### src/rtl/game_flow_ctrl.sv
`default_nettype none
// ============================================================================
//  Module      : game_flow_ctrl
//  Description : Game-level sequencer for the Frogger datapath.
//                Walks title -> play -> death -> game over, owns the lives,
//                level and high-score state, gates the frogger core through
//                play_en and issues one-cycle game_reset / frog_respawn
//                pulses. All outputs are registered.
//  Revision    : 1.0 - initial release
// ============================================================================
module game_flow_ctrl #(
  parameter int         LIVES        = 3,
  parameter int         DEATH_FRAMES = 60,
  parameter int         OVER_FRAMES  = 180,
  parameter logic [7:0] START_KEY    = 8'h28,
  parameter logic [7:0] CLEAR_KEY    = 8'h29
) (
  input  logic        Clk,
  input  logic        Reset,
  input  logic [7:0]  keycode,
  input  logic        frame_tick,
  input  logic        frog_hit,
  input  logic        frog_home,
  input  logic [15:0] score,
  output logic [1:0]  game_state,
  output logic        play_en,
  output logic        game_reset,
  output logic        frog_respawn,
  output logic [1:0]  lives,
  output logic [2:0]  level,
  output logic [15:0] high_score
);

  // Timer is sized for the longer of the two timed states; it never wraps
  // because each timed state leaves exactly when its end count is reached.
  localparam int MAX_FRAMES = (DEATH_FRAMES > OVER_FRAMES) ? DEATH_FRAMES : OVER_FRAMES;
  localparam int TW         = $clog2(MAX_FRAMES + 1);

  localparam logic [TW-1:0] DEATH_END  = TW'(DEATH_FRAMES);
  localparam logic [TW-1:0] OVER_END   = TW'(OVER_FRAMES);
  localparam logic [TW-1:0] TIMER_ONE  = TW'(1);
  localparam logic [1:0]    LIVES_INIT = 2'(LIVES);
  localparam logic [2:0]    LEVEL_MAX  = 3'd7;

  typedef enum logic [1:0] {
    ST_IDLE  = 2'b00,
    ST_PLAY  = 2'b01,
    ST_DYING = 2'b10,
    ST_OVER  = 2'b11
  } state_t;

  state_t         state_q,        state_d;
  logic [7:0]     key_q;
  logic [TW-1:0]  timer_q,        timer_d;
  logic [1:0]     lives_q,        lives_d;
  logic [2:0]     level_q,        level_d;
  logic [15:0]    high_score_q,   high_score_d;
  logic           play_en_q;
  logic           game_reset_q,   game_reset_d;
  logic           frog_respawn_q, frog_respawn_d;

  logic           start_ev;
  logic           clear_ev;
  logic           hs_clear;
  logic [TW-1:0]  timer_inc;

  // Key events fire only on the cycle a key first appears, so holding a key
  // down produces a single start or clear.
  assign start_ev  = (keycode == START_KEY) && (key_q != START_KEY);
  assign clear_ev  = (keycode == CLEAR_KEY) && (key_q != CLEAR_KEY);
  assign timer_inc = timer_q + TIMER_ONE;

  // Next-state and next-output decode; an abort key outranks everything.
  always_comb begin
    state_d        = state_q;
    timer_d        = timer_q;
    lives_d        = lives_q;
    level_d        = level_q;
    game_reset_d   = 1'b0;
    frog_respawn_d = 1'b0;
    hs_clear       = 1'b0;

    if (clear_ev && (state_q != ST_IDLE)) begin
      // Abort the running game; the high score survives an abort.
      state_d      = ST_IDLE;
      game_reset_d = 1'b1;
      timer_d      = '0;
    end else begin
      case (state_q)
        ST_IDLE: begin
          if (start_ev) begin
            state_d      = ST_PLAY;
            game_reset_d = 1'b1;
            lives_d      = LIVES_INIT;
            level_d      = 3'd0;
            timer_d      = '0;
          end else if (clear_ev) begin
            hs_clear = 1'b1;
          end
        end

        ST_PLAY: begin
          // A hit in the same cycle as reaching home costs the life and
          // forfeits the level-up.
          if (frog_hit) begin
            state_d = ST_DYING;
            timer_d = '0;
            if (lives_q != 2'd0) begin
              lives_d = lives_q - 2'd1;
            end
          end else if (frog_home) begin
            if (level_q != LEVEL_MAX) begin
              level_d = level_q + 3'd1;
            end
            frog_respawn_d = 1'b1;
          end
        end

        ST_DYING: begin
          if (frame_tick) begin
            timer_d = timer_inc;
            if (timer_inc == DEATH_END) begin
              timer_d = '0;
              if (lives_q == 2'd0) begin
                state_d = ST_OVER;
              end else begin
                state_d        = ST_PLAY;
                frog_respawn_d = 1'b1;
              end
            end
          end
        end

        ST_OVER: begin
          // Start only dismisses the game-over screen; a further start
          // edge from IDLE is needed to begin a new game.
          if (start_ev) begin
            state_d = ST_IDLE;
            timer_d = '0;
          end else if (frame_tick) begin
            timer_d = timer_inc;
            if (timer_inc == OVER_END) begin
              state_d = ST_IDLE;
              timer_d = '0;
            end
          end
        end

        default: begin
          state_d = ST_IDLE;
          timer_d = '0;
        end
      endcase
    end

    // High score tracks the live score in every state, except on the
    // cycle where it is being explicitly cleared.
    high_score_d = high_score_q;
    if (hs_clear) begin
      high_score_d = '0;
    end else if (score > high_score_q) begin
      high_score_d = score;
    end
  end

  // State and output registers; reset drops any pending pulses at once.
  always_ff @(posedge Clk or posedge Reset) begin
    if (Reset) begin
      state_q        <= ST_IDLE;
      key_q          <= 8'h00;
      timer_q        <= '0;
      lives_q        <= LIVES_INIT;
      level_q        <= 3'd0;
      high_score_q   <= 16'd0;
      play_en_q      <= 1'b0;
      game_reset_q   <= 1'b0;
      frog_respawn_q <= 1'b0;
    end else begin
      state_q        <= state_d;
      key_q          <= keycode;
      timer_q        <= timer_d;
      lives_q        <= lives_d;
      level_q        <= level_d;
      high_score_q   <= high_score_d;
      play_en_q      <= (state_d == ST_PLAY);
      game_reset_q   <= game_reset_d;
      frog_respawn_q <= frog_respawn_d;
    end
  end

  assign game_state   = state_q;
  assign play_en      = play_en_q;
  assign game_reset   = game_reset_q;
  assign frog_respawn = frog_respawn_q;
  assign lives        = lives_q;
  assign level        = level_q;
  assign high_score   = high_score_q;

endmodule
`default_nettype wire

### config.mk
export PLATFORM = ihp-sg13g2
export DESIGN_NAME = game_flow_ctrl
export DESIGN_NICKNAME = d
export VERILOG_FILES = /design/src/rtl/game_flow_ctrl.sv
export SDC_FILE = /design/constraint.sdc
export NUM_CORES = 1
export LEC_CHECK = 0
export ABC_AREA = 1
export BUFFER_PORTS_ARGS = -buffer_cell sg13g2_buf_2
export CAP_MARGIN = 20
export CORE_AREA = 18 18 107 153
export CTS_CLUSTER_SIZE = 5
export DETAILED_ROUTE_END_ITERATION = 8
export DIE_AREA = 0 0 125 171
export HOLD_SLACK_MARGIN = 0.1
export SKIP_CTS_REPAIR_TIMING = 1
export SKIP_LAST_GASP = 1
export SYNTH_ARGS = -nofsm -noshare
export SYNTH_HDL_FRONTEND = slang
export SYNTH_SLANG_ARGS = --single-unit
### constraint.sdc
create_clock -name Clk -period 1.6 [get_ports Clk]
set_clock_uncertainty 0.15 [all_clocks]
set_input_delay 0.08 -clock Clk [delete_from_list [all_inputs] [get_ports Clk]]
set_output_delay 0.08 -clock Clk [all_outputs]
set_load 0.05 [all_outputs]
### Word level (Yosys, flattened, before mapping)

Index checks and enable logic that the tools add are counted.

* bits in registers: 42
* ROM bits: 0
* logic and storage cells: 91
* memories kept: 0
* latch bits: 0
* memory bits (writable): 0

* bitwise gates (word level): 1
* add/subtract/negate cells: 3
* magnitude comparators: 1
* div/mod/pow operators: 0
* multipliers: 0
* equal/unequal tests: 21
* reduce and logical (&&, ||, !) cells: 12
* shifts and indexed selects: 0
* multiplexer cells: 44

Operators with widths (number)
* two-way mux 8 bit: 8
* two-way mux 16 bit: 2
* case mux 8 bit (4 select lines): 1
* == test 8 x 6 -> 1 bit, second input constant: 3
* two-way mux 2 bit: 12
* greater-than comparator 16 bit: 1
* inequality test 8 x 6 -> 1 bit, second input constant: 2
* two-way mux 1 bit: 13
* two-way mux 3 bit: 4
* inequality test 2 bit, second input constant: 6
* inequality test 3 bit, second input constant: 4
* adder 8 x 1 -> 8 bit, second input constant: 1
* == test 8 bit, second input constant: 1
* case mux 2 bit (4 select lines): 1
* nonzero test 2 bit: 4
* case mux 3 bit (2 select lines): 1
* AND reduction 6 bit: 1
* AND reduction 5 bit: 1
* == test 2 x 1 -> 1 bit, second input constant: 2
* == test 2 bit, second input constant: 2
* zero test 2 bit: 2
* inequality test 4 bit, second input constant: 1
* case mux 2 bit (2 select lines): 1
* AND reduction 4 bit: 1
* other kinds (5): 7

### Depth between registers and ports, before layout

Gate-level depths: netlist of run 1.

* depth in word-level cells: 8
* gate-level depth with buffers: 14
* gate-level depth less buffers: 13

### Worst setup path after synthesis of run 1

Ideal clock, no wire load.

* path kind: reg2reg
* start: register high_score_q[14], in the netlist high_score[14]
* end: register high_score_q[1], in the netlist high_score[1]
* path buffers: 2
* cell stages (with the launch flop): 11
* library setup time: 119 ps
* slack: 148 ps
* data arrival time: 1183 ps
* period minus slack after synthesis: 1452 ps
* cell sequence: dfrbpq_1 -> xor2_1 -> nor3_2 -> nand3_1 -> nor2_2 -> nand3b_1 -> buf_4 -> nand2_2 -> buf_8 -> nand3_1 -> nand2_1

* cells in the longest elaborated chain, start to end: 2

RTL lines
* from (decl): line 57 `logic [15:0] high_score_q, high_score_d;`
* from (signal assigned): line 184 `high_score_q <= high_score_d;`
* greater-than comparator 16 bit: line 161 `end else if (score > high_score_q) begin`
* nonzero test 2 bit (no line)

No other way between the ends.
A chain may end at the register's enable or synchronous reset.

### Final worst setup path of run 1

* start: input port score[10]
* end: register high_score_q[4], in the netlist high_score[4]

* cells in the longest elaborated chain, start to end: 2

RTL lines
* from (decl): line 24 `input logic [15:0] score,`
* greater-than comparator 16 bit: line 161
* nonzero test 2 bit (no line)

No other way between the ends.

==> results of run 1 <==
==> per-layer routing <==
| metal | wire length, um | vias to the layer above | track usage | share of wire |
|---|---|---|---|---|
| Metal2 | 5440 | 1067 | 0.168 | 0.60 |
| Metal3 | 3570 | 23 | 0.0821 | 0.39 |
| Metal4 | 126 | 0 | 0.00201 | 0.014 |
| Metal5 | 0 | - | 0 | 0 |
| Metal1 | - | 1350 | - | - |
==> cells in the mapped netlist, types with 3 or more instances <==
cell       n  area share
nand4_1   21       0.050
nor3_1     4      0.0080
nand2_2   10       0.024
nor2_1    20       0.032
nand3b_1   5       0.014
dfrbpq_1  42        0.45
a22oi_1    4      0.0095
nor3_2     6       0.022
o21ai_1   19       0.038
nor2b_1    8       0.016
buf_2      5       0.010
inv_1     33       0.039
nand2b_1   8       0.016
nand2_1   77        0.12
inv_2      6      0.0096
nand3_1   34       0.068
a21oi_1   11       0.022
xnor2_1    3      0.0096
==> flip-flops by register name (all words and copies together) (netlist names) <==
| signal | count |
|---|---|
| key_q | 8 |
| lives | 2 |
| game_reset | 1 |
| level | 3 |
| play_en | 1 |
| frog_respawn | 1 |
| timer_q | 8 |
| high_score | 16 |
| game_state | 2 |
==> power by group through the flow <==
stage | clock [mW] | sequential (mW) | combinational (mW)
2_1_floorplan | 0 | 2.38 | 0.725
3_3_place_gp | 0 | 2.02 | 1.46
3_5_place_dp | 0 | 2.02 | 1.48
4_1_cts | 0.482 | 2.00 | 1.48
5_1_grt | 0.521 | 2.04 | 1.67
6_report | 0.465 | 2.00 | 1.52
==> cell usage in the layout (no fill, tap or decap), types with 5 or more instances in the layout <==
| cell | instances |
|---|---|
| nand2_1 | 77 |
| buf_2 | 56 |
| dfrbpq_1 | 42 |
| inv_1 | 39 |
| nand3_1 | 34 |
| dlygate4sd3_1 | 29 |
| buf_1 | 22 |
| nand4_1 | 21 |
| nor2_1 | 20 |
| o21ai_1 | 19 |
| a21oi_1 | 11 |
| nand2_2 | 10 |
| buf_4 | 9 |
| nand2b_1 | 8 |
| nor2b_1 | 8 |
| inv_2 | 6 |
| nor3_2 | 6 |
| nand3b_1 | 5 |
==> kinds of logic (layout without fill, tap and decap cells) <==
| kind of cell | count (synthesis) | count (layout) | share of synthesized area |
|---|---|---|---|
| AND/OR/NAND/NOR | 200 | 200 | 0.389 |
| buffers and inverters | 47 | 161 | 0.0706 |
| flip-flops | 42 | 42 | 0.452 |
| AO/OA/AOI/OAI | 35 | 35 | 0.0721 |
| XOR/XNOR | 5 | 5 | 0.0159 |
==> area by class of cell <==
| cell class | count | area, um^2 | share of cell area |
|---|---|---|---|
| flip-flops and latches | 42 | 2060 | 0.357 |
| multi-input cells | 240 | 2170 | 0.377 |
| clock buffers | 9 | 131 | 0.0227 |
| clock inverters | 6 | 32.7 | 0.00567 |
| inverters | 39 | 223 | 0.0388 |
| repair buffers | 107 | 1140 | 0.198 |
==> worst min-delay path by stage <==
stage                    start  cells past startpoint              endpoint  slack, ns
finish              keycode[5]                      6  level[2]$_DFFE_PP0P_       0.11
global route        keycode[5]                      2    key_q[5]$_DFF_PP0_       0.14
CTS                 keycode[4]                      1    key_q[4]$_DFF_PP0_      -0.22
detailed placement  keycode[7]                      1    key_q[7]$_DFF_PP0_       0.03
global placement    keycode[1]                      1    key_q[1]$_DFF_PP0_       0.03
floorplan           keycode[0]                      0    key_q[0]$_DFF_PP0_      -0.04
==> worst max-delay path: stages <==
cell and delay (ns):
dlygate4sd3_1 0.36, buf_2 0.09, xor2_1 0.11, nor3_2 0.13, nand3b_1 0.13, nor2_2 0.09
nand3b_1 0.15, nand2_2 0.07, buf_2 0.13, nand3_1 0.10, nand2_1 0.04
==> results.sh, run 1 <==
export IMPL_layout_drive_gt1_share=0.205
export IMPL_place_congestion=0.478
export IMPL_leakage_nw=398
export IMPL_overflow=0
export IMPL_area_growth_pct=26.5
export IMPL_critPathKind="input port to flop"
export IMPL_routed_wl_um=9140
export IMPL_grt_usage=0.0600
export IMPL_cts_sinks=42
export IMPL_clk_latency_ns=0.23
export IMPL_pin_count=55
export IMPL_fin_area_um2=5760
export IMPL_grt_pass1_vias=2349
export IMPL_worst_pin_slew_ns=0.252
export IMPL_nWellTaps=0
export IMPL_setup_slack_ns=0.0873
export IMPL_syn_inst=329
export IMPL_fp_dieH_um=171
export IMPL_startpoint="score[10]"
export IMPL_intPower_mw=2.57
export IMPL_cp_max_fo=8
export IMPL_cp_start_kind="input port"
export IMPL_p_sw_frac=0.355
export IMPL_grt_max_degree=9
export IMPL_final_max_slew_viol_count=0
export IMPL_cp_end_kind="flop"
export IMPL_netlist_area_um2=4550
export IMPL_antenna_cells=0
export IMPL_peakVddDrop_uv=7410
export IMPL_whs_ns=0.107
export IMPL_cts_buffer_depth=2
export IMPL_tritoncts="built"
export IMPL_fp_dieW_um=125
export IMPL_grt_pass1_wl_um=14400
export IMPL_dp_hpwl_um=7160
export IMPL_hold_viol_final=0
export IMPL_rows=35
export IMPL_cts_clk_slew_worst_paths_ns=0.05
export IMPL_pre_cts_ws_ns=0.124
export IMPL_cts_buffers=9
export IMPL_setup_viol=0
export IMPL_yosys_cell_types_count=28
export IMPL_power_switching_mw=1.42
export IMPL_synth_nets=358
export IMPL_power_share_sequential=0.502
export IMPL_dpl_cell_area_um2=5090
export IMPL_htree_num_levels=3
export IMPL_core_um2=11700
export IMPL_placedCellCount=396
export IMPL_drt_iter0_markers=127
export IMPL_first_pass_iters=4
export IMPL_drcViolationCount=0
export IMPL_reg2reg_from="timer_q[0]$_DFFE_PP0P_"
export IMPL_drv_fanout=0
export IMPL_die_area_um2=21400
export IMPL_n_fill_cell=710
export IMPL_viasPerCell=5.51
export IMPL_power_density_nw_per_um2=693
export IMPL_rsz0062_at_grt="yes"
export IMPL_max_freq_mhz=661
export IMPL_tns_ns=0
export IMPL_ys_flop_type="dfrbpq_1"
export IMPL_fin_util=0.493
export IMPL_crit_end="high_score[4]$_DFFE_PP0P_"
export IMPL_initial_core_util=0.389
export IMPL_p_total_mw=3.99
export IMPL_reg2regPathDepth=10
export IMPL_ant_nets=0
export IMPL_ys_ff_latch=42
export IMPL_ys_warn_count=1
export IMPL_cp_required_ns=1.56
export IMPL_cts_root_buf="buf_4"
export IMPL_cp_arrival_ns=1.48
export IMPL_antenna_found_initial=0
export IMPL_combinationalPowerShare=0.381
export IMPL_period_share=0.945
export IMPL_vias=2440
export IMPL_min_period_ns=1.51
export IMPL_r2r_end="play_en$_DFF_PP0_"
export IMPL_status="completed"
export IMPL_maxSlewHeadroom=0.899
export IMPL_drv_cap=0
export IMPL_wire_per_inst_um=20.6
export IMPL_fin_nets=468
export IMPL_portBuffers=54
export IMPL_hp_class="input port to flop"
export IMPL_instances_no_fill=443
export IMPL_worst_r2r_setup_slack_ns=0.10
export IMPL_seq_area_frac_synth=0.452
export IMPL_synth_area_per_cell_um2=13.8
export IMPL_p_clk_frac=0.117
Note: power is estimated with default switching activity, not from simulation.
==> run 2: changes to the inputs <==
PLACE_DENSITY = 0.61   (was unset)
==> results.sh, run 2 (same netlist as run 1, synthesis figures left out) <==
export IMPL_status="completed"
export IMPL_maxSlewHeadroom=0.903
export IMPL_period_share=0.937
export IMPL_fp_dieW_um=125
export IMPL_cts_root_buf="buf_4"
export IMPL_drv_fanout=0
export IMPL_layout_drive_gt1_share=0.207
export IMPL_combinationalPowerShare=0.382
export IMPL_pin_count=55
export IMPL_rows=35
export IMPL_nWellTaps=0
export IMPL_critPathKind="input port to flop"
export IMPL_p_clk_frac=0.115
export IMPL_worst_pin_slew_ns=0.244
export IMPL_first_pass_iters=4
export IMPL_final_cell_mix="nand2_1, buf_2, dfrbpq_1"
export IMPL_viasPerCell=5.55
export IMPL_intPower_mw=2.57
export IMPL_cts_sinks=42
export IMPL_hp_class="input port to flop"
export IMPL_min_path_cells=6
export IMPL_fp_dieH_um=171
export IMPL_cp_end_kind="flop"
export IMPL_peakVddDrop_uv=8350
export IMPL_initial_core_util=0.389
export IMPL_instances_no_fill=445
export IMPL_overflow=0
export IMPL_core_um2=11700
export IMPL_drcViolationCount=0
export IMPL_portBuffers=54
export IMPL_ant_nets=0
export IMPL_area_growth_pct=27.3
export IMPL_htree_num_levels=3
export IMPL_grt_pass1_vias=2395
export IMPL_vias=2470
export IMPL_p_total_mw=4.00
export IMPL_leakage_nw=394
export IMPL_power_density_nw_per_um2=691
export IMPL_final_max_slew_viol_count=0
export IMPL_cp_max_fo=8
export IMPL_power_share_sequential=0.503
export IMPL_drv_cap=0
export IMPL_mostFrequentLayoutCell="nand2_1"
export IMPL_tns_ns=0
export IMPL_antenna_cells=0
export IMPL_tritoncts="built"
export IMPL_reg2regPathDepth=10
export IMPL_grt_usage=0.0615
export IMPL_p_sw_frac=0.358
export IMPL_grt_pass1_wl_um=14700
export IMPL_max_freq_mhz=667
export IMPL_min_period_ns=1.50
export IMPL_cp_arrival_ns=1.45
export IMPL_clk_latency_ns=0.23
export IMPL_hold_viol_final=0
export IMPL_dp_hpwl_um=7450
export IMPL_cts_clk_slew_worst_paths_ns=0.04
export IMPL_routed_wl_um=9550
export IMPL_setup_viol=0
export IMPL_power_switching_mw=1.43
export IMPL_drt_iter0_markers=131
export IMPL_cp_start_kind="input port"
export IMPL_fin_nets=470
export IMPL_cp_required_ns=1.55
export IMPL_largest_register_ff_count=16
export IMPL_antenna_found_initial=0
export IMPL_cts_buffers=9
export IMPL_place_congestion=0.480
export IMPL_die_area_um2=21400
export IMPL_cts_buffer_depth=2
export IMPL_whs_ns=0.118
export IMPL_wire_per_inst_um=21.5
export IMPL_grt_max_degree=9
export IMPL_placedCellCount=397
## run 2: area by class of cell
| type | instances | area, um^2 |
|---|---|---|
| fillers | 728 | 5890 |
| clock buffers | 9 | 131 |
| repair buffers | 109 | 1160 |
| clock inverters | 6 | 32.7 |
| flip-flops and latches | 42 | 2060 |
| inverters | 39 | 223 |
| multi-input cells | 240 | 2180 |
## run 2: worst paths after layout
kind | from | to | slack, ns
max | score[2] | high_score[3]$_DFFE_PP0P_ | 0.10
min | keycode[5] | level[2]$_DFFE_PP0P_ | 0.12
max reg2reg | timer_q[0]$_DFFE_PP0P_ | play_en$_DFF_PP0_ | 0.12
min reg2reg | lives[0]$_DFFE_PP1P_ | lives[0]$_DFFE_PP1P_ | 0.16
max in group asynchronous | Reset | timer_q[7]$_DFFE_PP0P_ | 0.55
min in group asynchronous | Reset | high_score[3]$_DFFE_PP0P_ | 0.44
## run 2: worst max-delay path, cell delays in order
cell           delay, ns
dlygate4sd3_1       0.36
buf_2               0.09
nand2_1             0.05
o21ai_1             0.08
nor3_2              0.13
nand3b_1            0.11
nand3b_1            0.17
nand2_2             0.06
buf_1               0.16
nand3_1             0.10
nand2_1             0.06
## run 2: per-layer routing
metal / routed length [um] / vias to the layer above / global-route usage
Metal4: 160 / 0 / 0.000893
Metal5: 0 / - / 0
Metal1: - / 1349 / -
Metal2: 5700 / 1082 / 0.170
Metal3: 3690 / 39 / 0.0865
## run 2: per-stage QoR
step	util	setup WS [ns]	cell area, um^2
2_1_floorplan	-	0.148	4550
3_3_place_gp	0.437	0.157	5100
3_5_place_dp	0.437	0.133	5100
4_1_cts	0.451	0.105	5270
5_1_grt	0.496	-0.0112	5790
6_report	0.496	0.100	5790
## run 2: power groups by stage
stage	logic, mW	registers (mW)	clock network (mW)
6_report	1.53	2.02	0.461
5_1_grt	1.67	2.05	0.522
4_1_cts	1.49	2.02	0.477
3_5_place_dp	1.48	2.03	0
3_3_place_gp	1.47	2.03	0
2_1_floorplan	0.725	2.38	0
==> run 3: changes to the inputs <==
==> constraint.sdc (replaced) <==
create_clock -name Clk -period 1.6 [get_ports Clk]
set_clock_uncertainty 0.15 [all_clocks]
set_input_delay 0.16 -clock Clk [delete_from_list [all_inputs] [get_ports Clk]]
set_output_delay 0.16 -clock Clk [all_outputs]
set_load 0.05 [all_outputs]
==> results.sh, run 3 (same netlist as run 1, synthesis figures left out) <==
export IMPL_grt_pass1_vias=2243
export IMPL_fp_dieH_um=171
export IMPL_power_share_sequential=0.505
export IMPL_cts_clk_slew_worst_paths_ns=0.04
export IMPL_pre_cts_ws_ns=0.104
export IMPL_htree_num_levels=3
export IMPL_critPathKind="flop to flop"
export IMPL_grt_max_degree=9
export IMPL_cp_end_kind="flop"
export IMPL_slowest_delay_ns=0.22
export IMPL_p_sw_frac=0.356
export IMPL_fp_dieW_um=125
export IMPL_tritoncts="built"
export IMPL_p_total_mw=3.99
export IMPL_mostFrequentLayoutCell="nand2_1"
export IMPL_setup_slack_ns=0.131
export IMPL_cp_required_ns=1.56
export IMPL_crit_chain="nand2_2 -> nor3_2 -> nand4_1 -> buf_1 -> nand2_1 -> nand2_1 -> nand3_1 -> nand2_1 -> nand2_2 -> nand3_1 -> nand2_1"
export IMPL_setup_viol=0
export IMPL_wire_per_inst_um=20.9
export IMPL_p_clk_frac=0.116
export IMPL_drcViolationCount=0
export IMPL_crit_family="simple AND/OR/NAND/NOR gates"
export IMPL_core_um2=11700
export IMPL_leakage_nw=396
export IMPL_drv_cap=0
export IMPL_cts_sinks=42
export IMPL_crit_buf_inv=1
export IMPL_r2r_end="timer_q[2]$_DFFE_PP0P_"
export IMPL_initial_core_util=0.389
export IMPL_drv_fanout=0
export IMPL_cp_start_kind="flop"
export IMPL_viasPerCell=5.49
export IMPL_rows=35
export IMPL_cts_buffer_depth=2
export IMPL_vias=2423
export IMPL_worst_pin_slew_ns=0.215
export IMPL_grt_pass1_wl_um=14000
export IMPL_whs_ns=0.120
export IMPL_power_density_nw_per_um2=693
export IMPL_cts_buffers=9
export IMPL_cp_max_fo=6
export IMPL_cts_root_buf="buf_4"
export IMPL_nWellTaps=0
export IMPL_antenna_cells=0
export IMPL_antenna_found_initial=0
export IMPL_maxSlewHeadroom=0.914
export IMPL_period_share=0.918
export IMPL_final_cell_mix="nand2_1, buf_2, inv_1, dfrbpq_1, nand3_1"
export IMPL_cp_arrival_ns=1.43
export IMPL_status="completed"
export IMPL_cp_common_cell="nand2_1"
export IMPL_ant_nets=0
export IMPL_clk_latency_ns=0.23
export IMPL_layout_drive_gt1_share=0.224
export IMPL_overflow=0
export IMPL_peakVddDrop_uv=3980
export IMPL_routed_wl_um=9230
export IMPL_portBuffers=54
export IMPL_combinationalPowerShare=0.379
export IMPL_reg2regPathDepth=11
export IMPL_intPower_mw=2.57
export IMPL_power_switching_mw=1.42
export IMPL_area_growth_pct=26.6
export IMPL_pin_count=55
export IMPL_dp_hpwl_um=7350
export IMPL_hold_viol_final=0
export IMPL_worst_r2r_setup_slack_ns=0.13
export IMPL_drt_iter0_markers=149
export IMPL_final_max_slew_viol_count=0
export IMPL_reg2reg_from="timer_q[0]$_DFFE_PP0P_"
export IMPL_first_pass_iters=4
export IMPL_largest_register_ff_count=16
export IMPL_max_freq_mhz=681
export IMPL_grt_usage=0.0590
export IMPL_crit_slowest_cell="dfrbpq_2"
export IMPL_die_area_um2=21400
export IMPL_fin_nets=466
export IMPL_min_period_ns=1.47
export IMPL_hp_class="input port to asynchronous set/reset pin"
export IMPL_place_congestion=0.472
export IMPL_fin_util=0.493
==> run 3: cell types whose count changed in the layout (fill, tap and decap cells not counted) <==
cell           change
buf_2              +3
dfrbpq_2           +3
nand2_2            +1
nand2_1            -1
buf_1              -5
dfrbpq_1           -3
dlygate4sd3_1      -2
==> run 3: metrics by stage <==
stage	cells	instance area, um^2	TNS, ns
2_1_floorplan	329	4550	0
3_3_place_gp	396	5100	0
3_5_place_dp	396	5100	0
4_1_cts	411	5260	0
5_1_grt	441	5760	-0.0230
6_report	441	5760	0
==> run 3: worst register-to-register path, delay by kind of cell (launching register included) <==
kind / cells / stage delay, ns
simple gates: 10 / 0.86
flops: 1 / 0.22
buf+inv: 1 / 0.11
==> run 3: cell type report <==
class,instances,area (um^2)
fillers,724,5930
clock inverters,6,32.7
inverters,39,223
multi-input cells,240,2190
repair buffers,105,1120
clock buffers,9,131
flip-flops and latches,42,2060
==> run 3: routing by layer <==
layer | GRT usage | wire, um | up-vias
Metal2 | 0.162 | 5360 | 1041
Metal1 | - | - | 1347
Metal4 | 0.00223 | 234 | 0
Metal3 | 0.0824 | 3630 | 35
Metal5 | 0 | 0 | -
==> run 3: worst max path at each step <==
stage | startpoint | endpoint | slack, ns | depth (start not counted)
detailed placement | timer_q[0]$_DFFE_PP0P_ | play_en$_DFF_PP0_ | 0.10 | 10
global placement | keycode[1] | timer_q[1]$_DFFE_PP0P_ | 0.1 | 12
global route | high_score[14]$_DFFE_PP0P_ | high_score[10]$_DFFE_PP0P_ | -0.01 | 9
finish | timer_q[0]$_DFFE_PP0P_ | timer_q[2]$_DFFE_PP0P_ | 0.13 | 11
floorplan | high_score[14]$_DFFE_PP0P_ | high_score[1]$_DFFE_PP0P_ | 0.15 | 10
CTS | timer_q[3]$_DFFE_PP0P_ | play_en$_DFF_PP0_ | 0.09 | 10
==> run 3: power groups by stage <==
stage / registers, mW / logic (mW) / clock network, mW
finish: 2.02 / 1.51 / 0.464
global route: 2.05 / 1.66 / 0.528
CTS: 2.01 / 1.49 / 0.481
detailed placement: 2.03 / 1.48 / 0
global placement: 2.03 / 1.47 / 0
floorplan: 2.38 / 0.725 / 0
